### config.mk
export PLATFORM = asap7
export DESIGN_NAME = fetch_unit_flat
export DESIGN_NICKNAME = d
export VERILOG_FILES = /design/src/rtl/fetch_unit_if.sv /design/src/rtl/fetch_unit.sv /design/src/flat_wrapper.sv
export SDC_FILE = /design/constraint.sdc
export NUM_CORES = 1
export LEC_CHECK = 0
export ABC_AREA = 1
export ABC_CLOCK_PERIOD_IN_PS = 260
export BUFFER_PORTS_ARGS = -buffer_cell BUFx2_ASAP7_75t_R
export CAP_MARGIN = 30
export CORE_ASPECT_RATIO = 0.75
export CORE_MARGIN = 1.5
export CORE_UTILIZATION = 42
export CORNER = BC
export DETAILED_ROUTE_END_ITERATION = 12
export GPL_TIMING_DRIVEN = 0
export PLACE_DENSITY = 0.66
export SETUP_SLACK_MARGIN = 15.0
export SYNTH_ARGS = -nofsm -noshare
export SYNTH_HDL_FRONTEND = slang
export SYNTH_SLANG_ARGS = --single-unit
### constraint.sdc
# times in ps, capacitances in fF
create_clock -name clk -period 260 [get_ports clk]
set_input_delay 13 -clock clk [delete_from_list [all_inputs] [get_ports clk]]
set_output_delay 13 -clock clk [all_outputs]
set_load 2 [all_outputs]
### src/rtl/fetch_unit_if.sv
// Instruction-memory request/response bus between the fetch stage and imem.
// The fetch stage is the master: it issues a word address and receives data.
interface fetch_unit_if;
  logic        imem_req_valid;
  logic        imem_req_ready;
  logic [31:0] imem_addr;
  logic        imem_rsp_valid;
  logic [31:0] imem_rsp_data;

  modport master (
    output imem_req_valid,
    output imem_addr,
    input  imem_req_ready,
    input  imem_rsp_valid,
    input  imem_rsp_data
  );

  modport slave (
    input  imem_req_valid,
    input  imem_addr,
    output imem_req_ready,
    output imem_rsp_valid,
    output imem_rsp_data
  );
endinterface

### src/rtl/fetch_unit.sv
// Instruction-fetch stage: holds the PC, fetches one word at a time from
// instruction memory, presents it to decode until accepted, applies the
// taken-branch redirect and counts retired instructions.
module fetch_unit #(
  parameter logic [31:0] RESET_PC  = 32'h0000_0000,
  parameter logic [31:0] NOP_INSTR = 32'h0000_0013
) (
  input  logic         clk,
  input  logic         rst_n,
  fetch_unit_if.master imem,
  output logic         instr_valid,
  input  logic         instr_ready,
  output logic [31:0]  instr,
  output logic [31:0]  instr_pc,
  output logic [6:0]   op,
  input  logic         pc_src,
  input  logic [31:0]  pc_target,
  output logic [31:0]  instret
);

  typedef enum logic [1:0] {BOOT, ISSUE, WAIT, HOLD} state_t;

  state_t      state_reg, state_next;
  logic [31:0] pc_reg, pc_next;
  logic [31:0] instr_reg, instr_next;
  logic [31:0] instr_pc_reg, instr_pc_next;
  logic [31:0] instret_reg, instret_next;
  logic        instr_valid_reg, instr_valid_next;

  // FSM state register; reset abandons any in-flight request.
  always_ff @(posedge clk) begin
    if (!rst_n) state_reg <= BOOT;
    else        state_reg <= state_next;
  end

  // PC, held instruction and retirement counter registers.
  always_ff @(posedge clk) begin
    if (!rst_n) begin
      pc_reg          <= RESET_PC;
      instr_reg       <= NOP_INSTR;
      instr_pc_reg    <= 32'h0000_0000;
      instret_reg     <= 32'h0000_0000;
      instr_valid_reg <= 1'b0;
    end else begin
      pc_reg          <= pc_next;
      instr_reg       <= instr_next;
      instr_pc_reg    <= instr_pc_next;
      instret_reg     <= instret_next;
      instr_valid_reg <= instr_valid_next;
    end
  end

  // Next-state and request logic; responses outside WAIT are dropped.
  always_comb begin
    state_next          = state_reg;
    pc_next             = pc_reg;
    instr_next          = instr_reg;
    instr_pc_next       = instr_pc_reg;
    instret_next        = instret_reg;
    instr_valid_next    = instr_valid_reg;
    imem.imem_req_valid = 1'b0;
    case (state_reg)
      BOOT: state_next = ISSUE;
      ISSUE: begin
        imem.imem_req_valid = 1'b1;
        if (imem.imem_req_ready) state_next = WAIT;
      end
      WAIT: begin
        if (imem.imem_rsp_valid) begin
          instr_next       = imem.imem_rsp_data;
          instr_pc_next    = pc_reg;
          instr_valid_next = 1'b1;
          state_next       = HOLD;
        end
      end
      HOLD: begin
        if (instr_ready) begin
          // Target low bits are dropped to keep fetches word aligned.
          pc_next          = pc_src ? {pc_target[31:2], 2'b00} : pc_reg + 32'd4;
          instret_next     = instret_reg + 32'd1;
          instr_valid_next = 1'b0;
          instr_next       = NOP_INSTR;
          state_next       = ISSUE;
        end
      end
      default: state_next = BOOT;
    endcase
  end

  // The address is the PC itself, so it is stable for as long as ISSUE waits.
  assign imem.imem_addr = pc_reg;
  assign op             = instr_reg[6:0];
  assign instr          = instr_reg;
  assign instr_pc       = instr_pc_reg;
  assign instr_valid    = instr_valid_reg;
  assign instret        = instret_reg;

endmodule

### src/flat_wrapper.sv
// flat-port wrapper written by rule: the top's interface ports become plain ports
module fetch_unit_flat 
#(
  parameter logic [31:0] RESET_PC  = 32'h0000_0000,
  parameter logic [31:0] NOP_INSTR = 32'h0000_0013
)
  (clk, rst_n, instr_valid, instr_ready, instr, instr_pc, op, pc_src, pc_target, instret, imem_imem_req_valid, imem_imem_addr, imem_imem_req_ready, imem_imem_rsp_valid, imem_imem_rsp_data);
  fetch_unit_if imem_i ();
  input  logic clk;
  input  logic rst_n;
  output logic instr_valid;
  input  logic instr_ready;
  output logic [31:0] instr;
  output logic [31:0] instr_pc;
  output logic [6:0] op;
  input  logic pc_src;
  input  logic [31:0] pc_target;
  output logic [31:0] instret;
  output wire logic [$bits(imem_i.imem_req_valid)-1:0] imem_imem_req_valid;
  output wire logic [$bits(imem_i.imem_addr)-1:0] imem_imem_addr;
  input wire logic [$bits(imem_i.imem_req_ready)-1:0] imem_imem_req_ready;
  input wire logic [$bits(imem_i.imem_rsp_valid)-1:0] imem_imem_rsp_valid;
  input wire logic [$bits(imem_i.imem_rsp_data)-1:0] imem_imem_rsp_data;
  assign imem_imem_req_valid = imem_i.imem_req_valid;
  assign imem_imem_addr = imem_i.imem_addr;
  assign imem_i.imem_req_ready = imem_imem_req_ready;
  assign imem_i.imem_rsp_valid = imem_imem_rsp_valid;
  assign imem_i.imem_rsp_data = imem_imem_rsp_data;
  fetch_unit #(.RESET_PC(RESET_PC), .NOP_INSTR(NOP_INSTR)) u_core (.clk(clk), .rst_n(rst_n), .imem(imem_i), .instr_valid(instr_valid), .instr_ready(instr_ready), .instr(instr), .instr_pc(instr_pc), .op(op), .pc_src(pc_src), .pc_target(pc_target), .instret(instret));
endmodule
## Yosys cells after proc, flatten, opt, wreduce, memory -nomap -nowiden

Index checks and enable logic that the tools add are counted.
W data, S select, Z words.

- Add/sub/neg operators: 2
- $mul: 0
- Divide/modulo/power cells: 0
- $lt $le $gt $ge: 0
- Equal/unequal tests: 6
- Shifts and indexed selects: 0
- Multiplexer cells: 12
- Bitwise logic cells: 0
- Reduce and logical (&&, ||, !) cells: 6

Operators by type and width:

| operator | number |
|---|---|
| $mux W32 | 3 |
| $pmux W32 S2 | 1 |
| $add A32 B1 Y32 const B | 1 |
| $add A32 B3 Y32 const B | 1 |
| $pmux W2 S4 | 1 |
| $mux W2 | 3 |
| $ne A2 B2 Y1 const B | 3 |
| $reduce_and A3 Y1 | 2 |
| $eq A2 B2 Y1 const B | 2 |
| $reduce_and A2 Y1 | 2 |
| $mux W1 | 3 |
| $eq A2 B1 Y1 const B | 1 |
| $logic_not A2 Y1 | 1 |
| $pmux W1 S2 | 1 |
| $reduce_bool A2 Y1 | 1 |

- Bits in registers: 131
- Latch bits: 0
- Memory bits (writable): 0
- Memory bits (read-only): 0
- Input port bits: 70
- Output and inout port bits: 137
- Word-level logic and storage cells: 32
- Memories kept: 0

## Depth between registers and ports, before layout

Gate-level depths: netlist of the first run.

- Depth after elaboration: 3
- Depth in mapped cells: 9
- Depth with buffers taken out: 9

## Worst setup path before layout of the first run

Ideal clock, no wire load.

- Path type: flip-flop to flip-flop
- Start: register u_core.state_reg[0]
- End: register u_core.instret_reg[30] (netlist: u_core.instret[30])
- Setup time: 15.4 ps
- Arrival: 177.7 ps
- Setup slack: 66.9 ps
- Stages on the path, launching flop included: 10
- Path buffers: 0
- Period minus slack after synthesis: 193.1 ps
- Path through: DFFHQNx1 > NOR2x2 > NAND2x2 > NOR2x2 > NAND2x2 > NOR2x2 > NAND2x2 > NOR2x2 > AND2x4 > NOR2x2

- Longest elaborated chain between the ends: 2

RTL lines:

| element | line | source |
|---|---|---|
| start, declared | fetch_unit.sv:23 | `state_t state_reg, state_next;` |
| start signal, assigned | fetch_unit.sv:33 | `else state_reg <= state_next;` |
| $eq A2 B2 Y1 | fetch_unit.sv:62 | `case (state_reg)` |
| $reduce_and A2 Y1 (no source line) | n/a |  |
| end signal, assigned | fetch_unit.sv:48 | `instret_reg <= instret_next;` |
| end, declared | fetch_unit.sv:27 | `logic [31:0] instret_reg, instret_next;` |

No other way between the ends.
A chain may end at the register's enable or synchronous reset.

## Worst setup path after layout of the first run

- Start: register u_core.state_reg[0]
- End: register u_core.instr_reg[3] (netlist: u_core.instr[3])

- Longest elaborated chain between the ends: 3
- Elaborated cells on any way between the ends: 7
- Those cells by class: eq/ne (4); mux (1); reduce/logical (2)

RTL lines:

| element | line | source |
|---|---|---|
| $eq A2 B2 Y1 | fetch_unit.sv:62 |  |
| $ne A2 B2 Y1 (no source line) / $reduce_bool A2 Y1 (equally long branches) | n/a |  |
| $reduce_and A3 Y1 (no source line) | n/a |  |
| end signal, assigned | fetch_unit.sv:46 | `instr_reg <= instr_next;` |
| end, declared | fetch_unit.sv:25 | `logic [31:0] instr_reg, instr_next;` |

Several ways; a longest one is shown, not always the timed one.

==> results.sh, run 1 <==
export IMPL_status="completed"
export IMPL_drv_cap=0
export IMPL_cp_data_arrival_time_ps=280
export IMPL_via_per_inst=6.63
export IMPL_fin_crit_sh_pct=85.6
export IMPL_worst_slew_pin_slew_ps=57.6
export IMPL_cts_clk_slew_worst_paths_ps=12
export IMPL_overflow=0
export IMPL_synth_xor_area_share_pct=0.149
export IMPL_final_setup_viol_count=0
export IMPL_wl_m4_microns=406
export IMPL_grtUsageTotal_pct=9.98
export IMPL_slew_viol_final=0
export IMPL_nFillCells=1422
export IMPL_peakVddDrop_mv=4.98
export IMPL_synth_fa_ha_area_share_pct=0
export IMPL_ys_seq_elements=127
export IMPL_rows=50
export IMPL_die_area_sq_um=362
export IMPL_setup_ws_ps=37.5
export IMPL_p_int_mw=1.42
export IMPL_layout_drive_gt1_share_pct=46.9
export IMPL_synth_compound_area_share_pct=24.1
export IMPL_hold_viol_final=0
export IMPL_cts_setup_buffers=0
export IMPL_finalSetupTns_ps=0
export IMPL_crit_buf_inv=4
export IMPL_crit_chain="NOR2x2 -> NAND2x2 -> INVx3 -> NOR2x1 -> BUFx2 -> AO32x1 -> BUFx2 -> AND2x2 -> BUFx2"
export IMPL_grt_pass1_wl_microns=4540
export IMPL_skew_ps=4.10
export IMPL_max_slew_margin_pct=82.0
export IMPL_synth_comb_area_leader="simple AND/OR/NAND/NOR gates"
export IMPL_start_kind="register"
export IMPL_die_y_microns=16.9
export IMPL_syn2layout_area_growth_pct=33.3
export IMPL_switching_share_pct=25.2
export IMPL_yosys_warnings=1
export IMPL_numCtsBuffers=17
export IMPL_cts_root_buf="BUFx4"
export IMPL_gp_congestion=0.591
export IMPL_drtPass1Iterations=4
export IMPL_place_ws_ps=47.6
export IMPL_cpPeakStageDelay_ps=50
export IMPL_multi_input_comb_area_sq_um=58.9
export IMPL_crit_required_ps=318
export IMPL_num_antenna_cells=0
export IMPL_ys_types=34
export IMPL_final_common_cell="BUFx2"
export IMPL_drc=0
export IMPL_synth_async_reset_ratio_pct=0
export IMPL_grt_pass1_vias=8573
export IMPL_synthCells=931
export IMPL_via_count=9537
export IMPL_synth_simple_area_share_pct=30.5
export IMPL_final_cell_mix="430 x BUFx2, 159 x INVx1, 127 x DFFHQNx1, 109 x NOR2x1, 107 x NAND2x1"
export IMPL_static_leakage_power_nw=91.5
export IMPL_drt_m2_wl_microns=1320
export IMPL_start_util_pct=43.2
export IMPL_powerDensity_nw_per_um2=13200
export IMPL_netlist_area_sq_um=108
export IMPL_clock_latency_ps=63
export IMPL_wl_microns=3050
export IMPL_coreArea_sq_um=249
export IMPL_crit_path_end_kind="register"
export IMPL_hp_class="in2reg"
export IMPL_crit_slowest_cell="DFFHQNx1"
export IMPL_htreeDepth=4
export IMPL_ys_seq_area_share_pct=34.4
export IMPL_switching_power_mw=0.476
export IMPL_dp_cells=1232
export IMPL_cts_tree="built"
export IMPL_wl_per_cell_microns=2.12
export IMPL_finalNonFillerCells=1438
export IMPL_cts_sinks=127
export IMPL_num_nets_final=1395
export IMPL_drtIter0Drc=123
export IMPL_syn_avg_cell_area_sq_um=0.116
export IMPL_rsz0062_at_grt="no"
export IMPL_antenna_left=0
export IMPL_io_pins=207
export IMPL_synthFlopType="DFFHQNx1"
export IMPL_post_route_min_period_ps=222
export IMPL_path_common_cell="BUFx2"
export IMPL_fp_dieW_microns=21.5
export IMPL_cp_max_fo=10
export IMPL_seqPwrFrac_pct=41.0
export IMPL_crit_family="buffers and inverters"
export IMPL_ctsLongestPathBuffers=2
export IMPL_wl_m3_microns=1210
export IMPL_path_class="reg2reg"
export IMPL_fmax_mhz=4490
export IMPL_combPwrFrac_pct=13.5
export IMPL_grt_start_max_net_pins=17
export IMPL_clockPowerShare_pct=45.5
export IMPL_io_buffers=198
export IMPL_hpwl_microns=2350
export IMPL_regArea_sq_um=37.0
## stage by stage
stage	cell area (sq um)	hold WS, ps	power [mW]	util, %
after CTS	143	0.0825	1.90	57.5
final	143	1.92	1.89	57.5
after floorplan	108	16.3	0.934	-
after global routing	143	0.0534	1.94	57.5
after global placement	125	31.4	0.998	50.2
after detailed placement	125	31.7	0.999	50.2
## final cells by class
class	instances	share of cell area (%)
Sequential cell	127	25.8
Tie cell	4	0.122
Clock inverter	9	0.711
Timing Repair Buffer	372	18.9
Clock buffer	23	3.25
Inverter	163	5.02
Buffer	59	3.05
Tap cell	100	2.03
Multi-Input combinational cell	581	41.1
## cells by family (layout without fill, tap and decap cells)
| logic type | count (synthesis) | in the layout |
|---|---|---|
| AO/OA/AOI/OAI | 235 | 235 |
| XOR/XNOR | 1 | 1 |
| buffers and inverters | 222 | 626 |
| flip-flops | 127 | 127 |
| other | 1 | 4 |
| AND/OR/NAND/NOR | 345 | 345 |
## cell usage after synthesis (2+ instances only)
cell	n	share of area (%)
AND2x2	51	4.1
AND2x4	2	0.27
AND3x1	13	1.1
AND4x1	8	0.76
AO21x1	28	2.3
AO32x1	33	3.6
AOI21x1	40	4.3
AOI221x1	2	0.38
BUFx2	57	3.9
DFFHQNx1	127	34
INVx1	159	6.5
INVx2	3	0.16
NAND2x1	107	8.7
NAND2x2	7	0.95
NAND3x1	8	1.2
NOR2x1	109	8.9
NOR2x2	10	1.4
NOR3x1	6	0.89
OA211x2	4	0.43
OA21x2	77	7.3
OAI21x1	45	4.9
OAI22x1	3	0.41
OR2x2	6	0.49
OR4x1	16	1.5
## power by group through the flow
| stage | clock network (mW) | registers [mW] | logic [mW] |
|---|---|---|---|
| 6_report | 0.862 | 0.776 | 0.255 |
| 3_5_place_dp | 0 | 0.799 | 0.200 |
| 4_1_cts | 0.870 | 0.776 | 0.254 |
| 3_3_place_gp | 0 | 0.799 | 0.199 |
| 5_1_grt | 0.894 | 0.776 | 0.266 |
| 2_1_floorplan | 0 | 0.798 | 0.136 |
## worst min-delay path, stage by stage
cell and delay (ps):
BUFx2 10, BUFx2 12, BUFx2 13, AOI21x1 8, BUFx2 12, NOR2x1 6
## final timing paths
path         depth (start not counted)                   endpoint  slack [ps]                 from
max                                  9            u_core.instr[3]          38  u_core.state_reg[0]
min                                  6  u_core.imem.imem_addr[10]           2        pc_target[10]
max reg2reg                          9            u_core.instr[3]          38  u_core.state_reg[0]
min reg2reg                          1          u_core.instret[1]          43    u_core.instret[1]
## timing repair
item,CTS,global route
gates resized for setup,0,0
hold endpoints to repair,67,1
hold buffers,173,1
## layer usage
layer	vias to the layer above	track usage, %	share of wire, %
M1	3756	-	-
M2	5002	25.9	43
M3	645	16.8	40
M4	134	3.69	13
M5	0	2.59	3.8
M6	0	0	0
M7	-	0	0
No activity file was read; power rests on OpenSTA's default activity.
==> run 2, diff against run 1 <==
Settings changed: ABC_AREA 1 to unset, PLACE_DENSITY 0.66 to 0.67.
==> results.sh, run 2 <==
export IMPL_status="completed"
export IMPL_synth_async_reset_ratio_pct=0
export IMPL_regArea_sq_um=37.0
export IMPL_peakVddDrop_mv=5.22
export IMPL_wl_per_cell_microns=2.19
export IMPL_layout_drive_gt1_share_pct=51.0
export IMPL_ctsLongestPathBuffers=2
export IMPL_synthTopCellsByArea="DFFHQNx1 39%, INVx1 6.3%, OA211x2 5.1%"
export IMPL_die_y_microns=16.1
export IMPL_crit_buf_inv=2
export IMPL_clock_latency_ps=63
export IMPL_num_nets_final=1260
export IMPL_num_antenna_cells=0
export IMPL_gp_congestion=0.584
export IMPL_antenna_left=0
export IMPL_cp_max_fo=10
export IMPL_static_leakage_power_nw=88.4
export IMPL_wl_microns=2840
export IMPL_hpwl_microns=2070
export IMPL_cts_setup_buffers=0
export IMPL_htreeDepth=4
export IMPL_crit_slowest_cell="DFFHQNx1"
export IMPL_postLayoutCellArea_sq_um=131
export IMPL_clockPowerShare_pct=44.5
export IMPL_die_area_sq_um=328
export IMPL_rsz0062_at_grt="no"
export IMPL_fin_crit_sh_pct=91.2
export IMPL_slew_viol_final=0
export IMPL_syn_avg_cell_area_sq_um=0.120
export IMPL_placed_area_sq_um=113
export IMPL_fmax_mhz=4220
export IMPL_cts_tree="built"
export IMPL_skew_ps=4.51
export IMPL_switching_share_pct=26.5
export IMPL_cpPeakStageDelay_ps=50
export IMPL_grt_pass1_vias=7956
export IMPL_worst_slew_pin_slew_ps=50.6
export IMPL_rows=47
export IMPL_netlist_area_sq_um=95.7
export IMPL_p_int_mw=1.30
export IMPL_multi_input_comb_area_sq_um=47.5
export IMPL_final_cell_mix="432 x BUFx2, 137 x INVx1, 127 x DFFHQNx1, 52 x NAND2x1, 51 x AND2x2"
export IMPL_seqPwrFrac_pct=43.4
export IMPL_nFillCells=1218
export IMPL_crit_required_ps=317
export IMPL_yosys_warnings=1
export IMPL_ys_seq_area_share_pct=38.7
export IMPL_via_count=9012
export IMPL_hp_class="in2reg"
export IMPL_cts_clk_slew_worst_paths_ps=12
export IMPL_switching_power_mw=0.470
export IMPL_numCtsBuffers=17
export IMPL_ys_seq_elements=127
export IMPL_grtUsageTotal_pct=10.3
export IMPL_post_route_min_period_ps=237
export IMPL_max_slew_margin_pct=84.2
export IMPL_final_setup_viol_count=0
export IMPL_grt_pass1_wl_microns=4290
export IMPL_cts_root_buf="BUFx4"
export IMPL_power_total_mw=1.77
export IMPL_coreArea_sq_um=221
export IMPL_synth_top_area_share_pct=38.7
export IMPL_grt_start_max_net_pins=17
export IMPL_start_util_pct=43.4
export IMPL_crit_chain="OR3x4 -> OR3x1 -> BUFx2 -> OR4x1 -> AO21x1 -> AND4x1 -> BUFx2"
export IMPL_path_common_cell="BUFx2"
export IMPL_yosysMostFrequentCell="INVx1"
export IMPL_syn2layout_area_growth_pct=36.4
export IMPL_synth_top_area_cell="DFFHQNx1"
export IMPL_combPwrFrac_pct=12.1
export IMPL_drtPass1Iterations=4
export IMPL_drc=0
export IMPL_powerDensity_nw_per_um2=13600
export IMPL_crit_path_end_kind="register"
export IMPL_synthCells=800
export IMPL_synthFlopType="DFFHQNx1"
export IMPL_post_route_util_pct=59.2
export IMPL_io_pins=207
export IMPL_cts_sinks=127
export IMPL_start_kind="register"
export IMPL_fp_dieW_microns=20.4
export IMPL_finalSetupTns_ps=0
export IMPL_drv_cap=0
export IMPL_via_per_inst=6.95
export IMPL_drtIter0Drc=192
export IMPL_path_class="reg2reg"
export IMPL_cp_data_arrival_time_ps=294
export IMPL_hold_viol_final=0
export IMPL_overflow=0
export IMPL_synth_top_cells_by_count="137 x INVx1, 127 x DFFHQNx1, 64 x BUFx2, 52 x NAND2x1, 51 x AND2x2"
export IMPL_io_buffers=200
export IMPL_setup_ws_ps=22.8
export IMPL_place_ws_ps=31.7
export IMPL_crit_family="simple AND/OR/NAND/NOR gates"
export IMPL_final_common_cell="BUFx2"
export IMPL_ys_types=33
-- run 2: worst min-delay path: stages --
cell,delay [ps]
BUFx2,11
BUFx2,12
BUFx2,12
AO22x1,14
AND2x2,13
-- run 2: final cells by class --
type	instances	area share (%)
Clock inverter	14	1.18
Tie cell	4	0.134
Sequential cell	127	28.4
Buffer	68	3.93
Clock buffer	18	2.76
Tap cell	94	2.10
Multi-Input combinational cell	467	36.4
Timing Repair Buffer	368	20.5
Inverter	137	4.59
-- run 2: final timing paths --
check / start / endpoint / slack (ps) / cells after the start
worst max-delay path: u_core.imem.imem_addr[7] / u_core.imem.imem_addr[23] / 23 / 7
worst min-delay path: imem_imem_rsp_data[5] / u_core.instr[5] / 1 / 5
worst max register to register: u_core.imem.imem_addr[7] / u_core.imem.imem_addr[23] / 23 / 7
worst min register to register: u_core.instret[31] / u_core.instret[31] / 46 / 3
-- run 2: kinds of logic (layout without fill, tap and decap cells) --
| kind of cell | after synthesis | count (layout) | share of synthesized area [%] |
|---|---|---|---|
| other cells | 1 | 4 | 0.0457 |
| simple gates | 281 | 281 | 27.6 |
| buf+inv | 205 | 605 | 11.6 |
| xor+xnor | 6 | 6 | 1.01 |
| flops | 127 | 127 | 38.7 |
| compound gates | 180 | 180 | 21.0 |
-- run 2: power groups by stage --
stage | logic (mW) | registers, mW | clock network [mW]
3_3_place_gp | 0.161 | 0.792 | 0
6_report | 0.215 | 0.769 | 0.789
5_1_grt | 0.225 | 0.769 | 0.818
4_1_cts | 0.211 | 0.769 | 0.796
3_5_place_dp | 0.161 | 0.792 | 0
2_1_floorplan | 0.102 | 0.792 | 0
-- run 2: repair_timing --
item	4_1_cts	5_1_grt
hold buffers	161	7
hold endpoints to repair	64	7
gates resized for setup	0	0
-- run 2: per-stage QoR --
stage          std cells  hold WS (ps)
2_1_floorplan        803          18.8
3_3_place_gp        1097          31.8
3_5_place_dp        1097          31.9
4_1_cts             1290       0.00230
5_1_grt             1297         0.313
6_report            1297          1.48
-- run 2: per-layer routing --
layer	GRT usage, %	vias to the layer above	wire length, microns
M1	-	3481	-
M2	26.3	4733	1190
M3	17.8	663	1170
M4	3.84	131	368
M5	2.69	4	110
M6	0	0	0
M7	0	-	0
==> run 3, diff against run 2 <==
Settings changed: CORE_ASPECT_RATIO 0.75 to 1.4, SKIP_LAST_GASP set to 1.
==> results.sh, run 3 (same netlist as run 2, synthesis figures left out) <==
export IMPL_cp_max_fo=10
export IMPL_max_slew_margin_pct=83.1
export IMPL_wl_m4_microns=223
export IMPL_hold_depth=4
export IMPL_placed_area_sq_um=114
export IMPL_io_pins=207
export IMPL_cts_clk_slew_worst_paths_ps=11
export IMPL_drtPass1Iterations=4
export IMPL_wl_m3_microns=1510
export IMPL_numCtsBuffers=17
export IMPL_reg2regPathDepth=7
export IMPL_nFillCells=1266
export IMPL_switching_share_pct=21.8
export IMPL_drc=0
export IMPL_overflow=0
export IMPL_finalSetupTns_ps=0
export IMPL_fp_dieW_microns=15.8
export IMPL_fmax_mhz=4260
export IMPL_final_cell_mix="438 x BUFx2, 137 x INVx1, 127 x DFFHQNx1, 52 x NAND2x1, 51 x AND2x2"
export IMPL_drv_cap=0
export IMPL_syn2layout_area_growth_pct=38.2
export IMPL_post_route_min_period_ps=235
export IMPL_via_per_inst=6.65
export IMPL_rows=65
export IMPL_ctsLongestPathBuffers=2
export IMPL_cts_resized=0
export IMPL_finalNonFillerCells=1334
export IMPL_worstReg2RegStart="u_core.imem.imem_addr[7]"
export IMPL_crit_required_ps=316
export IMPL_slew_viol_final=0
export IMPL_status="completed"
export IMPL_antenna_left=0
export IMPL_htreeDepth=4
export IMPL_final_common_cell="BUFx2"
export IMPL_powerDensity_nw_per_um2=14200
export IMPL_r2r_end="u_core.imem.imem_addr[23]"
export IMPL_hp_class="in2reg"
export IMPL_grtUsageTotal_pct=10.5
export IMPL_start_util_pct=42.8
export IMPL_io_buffers=200
export IMPL_via_count=8874
export IMPL_combPwrFrac_pct=11.5
export IMPL_wl_microns=2880
export IMPL_p_int_mw=1.47
export IMPL_worst_slew_pin_slew_ps=54.2
export IMPL_final_setup_viol_count=0
export IMPL_cts_sinks=127
export IMPL_grt_pass1_wl_microns=4350
export IMPL_wl_per_cell_microns=2.16
export IMPL_start_kind="register"
export IMPL_layout_drive_gt1_share_pct=51.0
export IMPL_switching_power_mw=0.408
export IMPL_clock_latency_ps=62
export IMPL_holdPathEnd="u_core.imem.imem_addr[8]"
export IMPL_postLayoutCellArea_sq_um=132
export IMPL_fin_crit_sh_pct=90.4
export IMPL_peakVddDrop_mv=5.47
export IMPL_drtIter0Drc=188
export IMPL_static_leakage_power_nw=89.4
export IMPL_cp_data_arrival_time_ps=291
export IMPL_num_antenna_cells=0
export IMPL_skew_ps=3.35
export IMPL_whs_ps=3.57
export IMPL_clockPowerShare_pct=47.4
export IMPL_hpwl_microns=2120
export IMPL_top_layer="M5"
export IMPL_path_class="reg2reg"
export IMPL_gp_congestion=0.566
export IMPL_die_y_microns=20.9
export IMPL_grt_start_max_net_pins=17
export IMPL_drt_m2_wl_microns=985
export IMPL_hold_viol_final=0
export IMPL_grt_pass1_vias=8494
export IMPL_dp_cells=1133
export IMPL_cts_setup_buffers=0
export IMPL_cts_tree="built"
export IMPL_die_area_sq_um=329
export IMPL_rsz0062_at_grt="no"
export IMPL_hp_start="rst_n"
export IMPL_r2r_slack_ps=25
export IMPL_num_nets_final=1263
export IMPL_seqPwrFrac_pct=41.1
export IMPL_crit_path_end_kind="register"
export IMPL_coreArea_sq_um=224
export IMPL_cts_root_buf="BUFx4"
[run 3: metal layers]
| layer | global-route usage (%) | vias to the layer above |
|---|---|---|
| M1 | - | 3485 |
| M2 | 20.1 | 4694 |
| M3 | 23.7 | 535 |
| M4 | 3.08 | 160 |
| M5 | 3.82 | 0 |
| M6 | 0 | 0 |
| M7 | 0 | - |
[run 3: worst max-delay path, stage by stage (launching register included)]
cell	delay [ps]
DFFHQNx1	50
OR3x4	45
OR3x1	30
BUFx2	30
OR4x1	30
AO21x1	15
AND4x1	13
BUFx2	13
[run 3: final cells by class]
| type | instances | area [sq um] | area share (%) |
|---|---|---|---|
| Buffer | 68 | 5.13 | 3.88 |
| Clock buffer | 29 | 5.54 | 4.19 |
| Clock inverter | 1 | 0.0729 | 0.0551 |
| Inverter | 137 | 5.99 | 4.53 |
| Multi-Input combinational cell | 467 | 47.5 | 35.9 |
| Sequential cell | 127 | 37.0 | 28.0 |
| Tap cell | 130 | 3.79 | 2.87 |
| Tie cell | 4 | 0.175 | 0.132 |
| Timing Repair Buffer | 371 | 27.0 | 20.4 |
[run 3: how the worst max path moves through the flow]
stage,from,end,slack (ps)
floorplan,u_core.imem.imem_addr[5],u_core.imem.imem_addr[26],44
global placement,u_core.instret[17],u_core.instret[25],31
detailed placement,u_core.instret[17],u_core.instret[25],31
CTS,u_core.instret[17],u_core.instret[25],28
global route,u_core.instret[17],u_core.instret[31],21
finish,u_core.imem.imem_addr[7],u_core.imem.imem_addr[23],25
[run 3: power groups by stage]
stage,clock (mW),sequential (mW),combinational [mW]
after floorplan,0,0.792,0.102
after global placement,0,0.792,0.161
after detailed placement,0,0.793,0.161
after CTS,0.895,0.771,0.214
after global routing,0.919,0.770,0.225
final,0.887,0.770,0.216
[run 3: metrics by stage]
step | worst slack [ps] | utilization, % | power [mW]
floorplan | 44.0 | - | 0.894
detailed placement | 31.3 | 51.1 | 0.953
global placement | 31.4 | 51.1 | 0.953
CTS | 27.8 | 59.0 | 1.88
finish | 25.1 | 59.1 | 1.87
global route | 20.6 | 59.1 | 1.91
[run 3: repair_timing]
action                     in CTS  in global routing
hold buffers                  168                  3
hold endpoints to repair       64                  3
setup endpoints to repair       0                  0
